[src/rtl/alu_nibble_sequencer_pkg.sv]
// Shared definitions for the nibble sequencer: arithmetic-unit function codes
// and the sequencer state encoding, so the unit wrapper and benches agree.
package alu_nibble_sequencer_pkg;

  localparam logic [1:0] OP_ADD     = 2'b00;  // A + B + Cin
  localparam logic [1:0] OP_SUB     = 2'b01;  // A + ~B + Cin
  localparam logic [1:0] OP_INC_CIN = 2'b10;  // A + Cin
  localparam logic [1:0] OP_DEC     = 2'b11;  // A + 0xF + Cin

  typedef enum logic [1:0] {
    ST_IDLE = 2'b00,
    ST_RUN  = 2'b01,
    ST_DONE = 2'b10
  } state_t;

endpackage

[src/rtl/alu_nibble_sequencer.sv]
// WIDTH-bit arithmetic sequenced over an external 4-bit unit, one nibble per
// cycle, LSB first, with carry chained through a local register.
module alu_nibble_sequencer
  import alu_nibble_sequencer_pkg::*;
#(
  parameter int WIDTH = 16
) (
  input  logic             clk,
  input  logic             rst,
  input  logic             in_valid,
  output logic             in_ready,
  input  logic [WIDTH-1:0] op_a,
  input  logic [WIDTH-1:0] op_b,
  input  logic [1:0]       op_sel,
  input  logic             carry_in,
  output logic             out_valid,
  input  logic             out_ready,
  output logic [WIDTH-1:0] result,
  output logic             carry_out,
  output logic             zero,
  output logic [3:0]       au_A,
  output logic [3:0]       au_B,
  output logic [1:0]       au_S,
  output logic             au_C_in,
  input  logic [3:0]       au_D,
  input  logic             au_C_out
);

  localparam int NIBBLES = WIDTH / 4;
  localparam int IDX_W   = (NIBBLES > 1) ? $clog2(NIBBLES) : 1;
  localparam logic [IDX_W-1:0] LAST_IDX = IDX_W'(NIBBLES - 1);

  state_t           state_q, state_d;
  logic [WIDTH-1:0] a_q, b_q;
  logic [WIDTH-1:0] result_q, result_d;
  logic [1:0]       sel_q;
  logic             carry_q;
  logic             zero_q;
  logic [IDX_W-1:0] idx_q;
  logic             accept;
  logic             last_nibble;

  assign accept      = (state_q == ST_IDLE) && in_valid;
  assign last_nibble = (idx_q == LAST_IDX);

  // NOTE: sequential state uses non-blocking assignment so every register
  // samples pre-edge values regardless of statement order.
  always_ff @(posedge clk) begin
    if (rst) state_q <= ST_IDLE;
    else     state_q <= state_d;
  end

  // NOTE: every combinational output gets a default first; without it a path
  // that skips an assignment would infer a latch.
  always_comb begin
    state_d = state_q;
    case (state_q)
      ST_IDLE: if (in_valid)    state_d = ST_RUN;
      ST_RUN:  if (last_nibble) state_d = ST_DONE;
      ST_DONE: if (out_ready)   state_d = ST_IDLE;
      default:                  state_d = ST_IDLE;
    endcase
  end

  always_comb begin
    in_ready  = 1'b0;
    out_valid = 1'b0;
    au_A      = 4'h0;
    au_B      = 4'h0;
    au_S      = 2'b00;
    au_C_in   = 1'b0;
    case (state_q)
      ST_IDLE: in_ready = 1'b1;
      ST_RUN: begin
        au_A    = a_q[4*idx_q +: 4];
        au_B    = b_q[4*idx_q +: 4];
        au_S    = sel_q;
        au_C_in = carry_q;
      end
      ST_DONE: out_valid = 1'b1;
      default: ;
    endcase
  end

  // Merge the unit's nibble into the result so zero sees the final value.
  always_comb begin
    result_d = result_q;
    result_d[4*idx_q +: 4] = au_D;
  end

  // NOTE: these are plain registers, not a memory array, so all of them
  // take the reset value; nothing here relies on power-up contents.
  always_ff @(posedge clk) begin
    if (rst) begin
      a_q      <= '0;
      b_q      <= '0;
      sel_q    <= 2'b00;
      carry_q  <= 1'b0;
      idx_q    <= '0;
      result_q <= '0;
      zero_q   <= 1'b0;
    end else if (accept) begin
      a_q      <= op_a;
      b_q      <= op_b;
      sel_q    <= op_sel;
      carry_q  <= carry_in;
      idx_q    <= '0;
      result_q <= '0;
      zero_q   <= 1'b0;
    end else if (state_q == ST_RUN) begin
      result_q <= result_d;
      carry_q  <= au_C_out;
      idx_q    <= idx_q + IDX_W'(1);
      if (last_nibble) zero_q <= (result_d == '0);
    end
  end

  assign result    = result_q;
  assign carry_out = carry_q;
  assign zero      = zero_q;

endmodule

[config.mk]
export PLATFORM = ihp-sg13g2
export DESIGN_NAME = alu_nibble_sequencer
export DESIGN_NICKNAME = d
export VERILOG_FILES = /design/src/rtl/alu_nibble_sequencer_pkg.sv /design/src/rtl/alu_nibble_sequencer.sv
export SDC_FILE = /design/constraint.sdc
export NUM_CORES = 1
export LEC_CHECK = 0
export BUFFER_PORTS_ARGS = -buffer_cell sg13g2_buf_2
export CAP_MARGIN = 10
export CELL_PAD_IN_SITES_DETAIL_PLACEMENT = 1
export CELL_PAD_IN_SITES_GLOBAL_PLACEMENT = 1
export CORE_ASPECT_RATIO = 0.8
export CORE_UTILIZATION = 35
export CTS_CLUSTER_SIZE = 7
export DETAILED_ROUTE_END_ITERATION = 6
export PLACE_DENSITY_LB_ADDON = 0.25
export SKIP_LAST_GASP = 1
export SYNTH_ARGS = -nofsm -noshare
export SYNTH_HDL_FRONTEND = slang
export SYNTH_SLANG_ARGS = --single-unit
[constraint.sdc]
create_clock -name clk -period 1.8 [get_ports clk]
set_clock_uncertainty 0.05 [all_clocks]
set_input_delay 0.09 -clock clk [delete_from_list [all_inputs] [get_ports clk]]
set_output_delay 0.09 -clock clk [all_outputs]
set_load 0.005 [all_outputs]
======== Yosys cells after proc, flatten, opt, wreduce, memory -nomap -nowiden ========
Cells that the tools add are included.
Widths: inputs -> output; s select.
operators by class
  shifts and indexed selects .............. 4
  reductions and logical operators ........ 7
  order comparisons ....................... 0
  add/subtract/negate cells ............... 2
  equality and inequality tests ........... 6
  bitwise gates (word level) .............. 0
  multiply operators ...................... 0
  divide/modulo/power cells ............... 0
  muxes and demuxes ....................... 13
operator list
  kind                     count
  $neg 4->34               1
  $shift 4x34->16 const A  1
  $shiftx 4x34->16         1
  $shiftx 16x5->4          2
  $bwmux 16                1
  $logic_not 16->1         1
  $mux 2                   4
  $mux 4                   2
  $ne 2x2->1 const B       3
  $pmux 2 s3               1
  $mux 1                   5
  $eq 2x2->1 const B       2
  $reduce_and 3->1         1
  $add 2x1->2 const B      1
  $eq 2x1->1 const B       1
  $logic_not 2->1          1
  $reduce_and 2->1         1
  $reduce_bool 2->1        1
  $reduce_or 2->1          1
  $logic_and 1x1->1        1
word-level totals
  logic and storage cells ................. 40
  bits in latches ......................... 0
  flip-flop bits (word level) ............. 56
  output and inout port bits .............. 31
  memory bits (read-only) ................. 0
  memories ................................ 0
  memory bits (writable) .................. 0

======== Logic depth before layout (Yosys ltp) ========
  depth after elaboration ................. 4
  gate-level depth with buffers ........... 7
  gate-level depth less buffers ........... 5

======== Worst setup path after synthesis ========
OpenSTA, ideal clock, no wires.
  path kind ............................... reg-to-reg
  from .................................... reg idx_q[1]
  to ...................................... reg zero_q (netlist: zero)
  arrival ................................. 840 ps
  required time ........................... 1,633 ps
  setup time .............................. 117 ps
  setup slack ............................. 793 ps
  stages on the path, launching flop included .. 6
  period minus slack after synthesis ...... 1,007 ps
  path through ............................ dfrbpq_1 buf_8 mux2_1 or3_1 a221oi_1 a21o_1
between the ends
  word-level cells in the longest chain between the ends .. 4
ends and longest elaborated chain
  item                                                        line                         text
  start: declaration                                          alu_nibble_sequencer.sv:39   logic [IDX_W-1:0] idx_q;
  start signal: assignment                                    alu_nibble_sequencer.sv:113  idx_q <= idx_q + IDX_W'(1);
  $neg 4->34                                                  alu_nibble_sequencer.sv:88   result_d[4*idx_q +: 4] = au_D;
  $shiftx 4x34->16 / $shift 4x34->16 (equally long branches)  alu_nibble_sequencer.sv:88
  $bwmux 16                                                   alu_nibble_sequencer.sv:88
  $logic_not 16->1                                            alu_nibble_sequencer.sv:114  if (last_nibble) zero_q <= (result_d == '0);
  end signal: assignment                                      alu_nibble_sequencer.sv:114
  end: declaration                                            alu_nibble_sequencer.sv:38   logic zero_q;
Parallel ways exist; a longest one is shown, timed or not.
A chain may end at the register's enable or synchronous reset.

======== Worst setup path after layout ========
  from .................................... reg idx_q[0]
  to ...................................... out au_A[1]
between the ends
  word-level cells in the longest chain between the ends .. 2
ends and longest elaborated chain
  item              line                        text
  $shiftx 16x5->4   alu_nibble_sequencer.sv:75  au_A = a_q[4*idx_q +: 4];
  $mux 4            alu_nibble_sequencer.sv:72  case (state_q)
  end: declaration  alu_nibble_sequencer.sv:21  output logic [3:0] au_A,
Every way passes these cells.

==> results.json <==
{
  "dr.pass1.iters": 4,
  "sw_frac_of_total": 0.164,
  "crit_arrival_ps": 1310,
  "max_stage_delay_ps": 260,
  "crit_chain": "buf_1, buf_1, mux4_1, and2_1, buf_2",
  "synth_comb_area_leader": "simple AND/OR/NAND/NOR gates",
  "cts.sink_count": 56,
  "antenna_cells": 0,
  "synth.distinct_cells": 29,
  "rows": 28,
  "p_comb_frac": 0.106,
  "nFillCells": 1011,
  "synth.area.mux_share": 0.0700,
  "cpMostUsedCell": "buf_1",
  "syn_to_final_growth_pct": 34.6,
  "grt_pass1_wl_mm": 18.6,
  "period_share": 0.807,
  "seq_area_um2": 2740,
  "yosysSeqAreaShare": 0.534,
  "finalSetupViolations": 0,
  "drive_above_1_share": 0.182,
  "dpl_cell_area_um2": 6180,
  "drv_fanout": 0,
  "synthTopCellsByArea": "dfrbpq_1 53%, nand2_1 13%, a21oi_1 9.4%",
  "wirelength_mm": 11.8,
  "endpoint_kind": "output pin",
  "grt_setup_unrepaired": "no",
  "final_max_slew_viol_count": 0,
  "synth-compound-area-share": 0.116,
  "cts_hold_buf": 37,
  "hp-class": "primary input to flip-flop",
  "synth_top_cell_by_area": "dfrbpq_1",
  "drt-initial-drc-count": 128,
  "io_pins": 75,
  "maxCapViolations": 0,
  "final.min_clock_period_ps": 1450,
  "core_area_um2": 14300,
  "wl_per_cell_um": 24.4,
  "die_h_um": 143,
  "powerDensity_nw_per_um2": 357,
  "clock_path_buffers": 2,
  "tightest_slew_ps": 262,
  "root_buffer": "buf_4",
  "internal-power_mw": 2.06,
  "p_clk_frac": 0.181,
  "netlist_instances": 303,
  "fin_nets": 529,
  "cts_tree": "built",
  "crit_required_ps": 1660,
  "cp_max_fo": 7,
  "fmaxAchievable_mhz": 689,
  "synth_area_um2": 5130,
  "fin_tns_setup_ps": 0,
  "die_area_um2": 24400,
  "postCtsSetupRepairBufs": 0,
  "grt_use_total": 0.0689,
  "p_switching_mw": 0.404,
  "leakage_nw": 452,
  "cts_buffers": 9,
  "yosysTopAreaCellShare": 0.534,
  "hold_viol_final": 0,
  "antenna_found_initial": 0,
  "route.vias.total": 2513,
  "slowest_stage": "dfrbpq_1",
  "synth-xor-area-share": 0.00566,
  "relSlewSlack": 0.895,
  "hpwl_mm": 9.00,
  "grt_max_degree": 9,
  "crit_type": "flip-flop to output pin",
  "route.antenna.remaining_nets": 0,
  "seqPwrFrac": 0.713,
  "cts-resized-gates": 0,
  "clk_latency_ps": 240,
  "io_buffers": 74,
  "status": "finished, final reports clean",
  "grt_pass1_vias": 2831,
  "tap_cells": 0,
  "synthSimpleGateAreaFrac": 0.231,
  "ir_drop_mv": 4.64,
  "drc": 0,
  "multiInputGateArea_um2": 2170,
  "cts.reportedPaths.clkPinSlew_ps": 50,
  "final_cell_area_um2": 6910,
  "ys_warn_count": 1,
  "finalWeightedCongestion": 0.494,
  "initial_core_util": 0.360,
  "htree_levels": 3,
  "gr-total-overflow": 0,
  "start_kind": "flip-flop",
  "via_per_inst": 5.20,
  "die_w_um": 170,
  "syn_avg_cell_area_um2": 16.9,
  "ys_ff_latch": 56
}
sequential cells by signal, summed over array words and instances, names as in the netlist:
name,flops
idx_q,2
result,16
carry_out,1
state_q,2
a_q,16
sel_q,2
zero,1
b_q,16
routing by layer:
| layer | global-route usage | up-vias | wire (µm) |
|---|---|---|---|
| Metal1 | - | 1377 | - |
| Metal2 | 0.174 | 1126 | 6580 |
| Metal4 | 0 | 0 | 59 |
| Metal5 | 0 | - | 0 |
| Metal3 | 0.110 | 10 | 5130 |
final timing paths:
path / from / to / slack (ps) / cells after the start
setup / recovery: idx_q[0] / au_A[1] / 350 / 5
hold / removal: in_valid / state_q[0] / 20 / 3
setup reg to reg: state_q[0] / state_q[1] / 400 / 5
hold reg to reg: a_q[8] / a_q[8] / 260 / 2
kinds of logic after synthesis:
| family | count (synthesis) |
|---|---|
| xor gates and xnor gates | 2 |
| muxes | 11 |
| and+or+nand+nor | 149 |
| buffers and inverters | 21 |
| other | 1 |
| AOI/OAI and AO/OA | 63 |
| DFF | 56 |
worst max-delay path, delay by kind of cell (launching register included):
family	cells	cell delay, ps
and+or+nand+nor	1	80
muxes	1	170
DFF	1	260
buffers and inverters	3	550
metrics by stage:
stage	instances	util	power (mW)	hold slack, ps	worst slack [ps]
floorplan	358	-	1.91	144	793
global placement	437	0.433	1.99	214	577
detailed placement	437	0.433	2.00	215	553
CTS	483	0.484	2.48	7.49	321
global route	483	0.484	2.57	3.43	194
finish	483	0.484	2.47	17.5	348
cells in the mapped netlist:
master,count
nor2_1,11
a22oi_1,1
or3_1,1
and2_1,14
nand3_1,5
dfrbpq_1,56
buf_8,3
a221oi_1,3
nor2b_2,1
tiehi,1
nand2_2,1
nand2_1,95
and3_1,1
xnor2_1,1
mux2_1,3
nor4_1,2
xor2_1,1
buf_2,8
nand3b_1,1
nor2_2,2
nor3_1,5
buf_1,10
nor2b_1,3
mux4_1,8
and2_2,1
a21o_1,1
o21ai_1,5
a21oi_1,53
nand2b_1,6
cell usage in the layout, fill, tap and decap left out, types with 6 or more instances in the layout:
| cell type | instances |
|---|---|
| dlygate4sd3_1 | 37 |
| a21oi_1 | 53 |
| tiehi | 56 |
| dfrbpq_1 | 56 |
| nor2_1 | 11 |
| nand2b_1 | 6 |
| nand2_1 | 95 |
| buf_1 | 26 |
| mux4_1 | 8 |
| buf_4 | 9 |
| and2_1 | 14 |
| buf_2 | 74 |
power by group through the flow:
stage | combinational [mW] | sequential (mW) | clock (mW)
global placement | 0.210 | 1.78 | 0
finish | 0.261 | 1.76 | 0.445
global route | 0.293 | 1.76 | 0.516
CTS | 0.263 | 1.76 | 0.462
detailed placement | 0.215 | 1.78 | 0
floorplan | 0.138 | 1.78 | 0
cell type report:
type | count | area share
flip-flops and latches | 56 | 0.397
clock buffers | 9 | 0.0189
repair buffers | 137 | 0.212
multi-input cells | 225 | 0.313
tie cells | 56 | 0.0588
(Power assumes the default switching activity.)
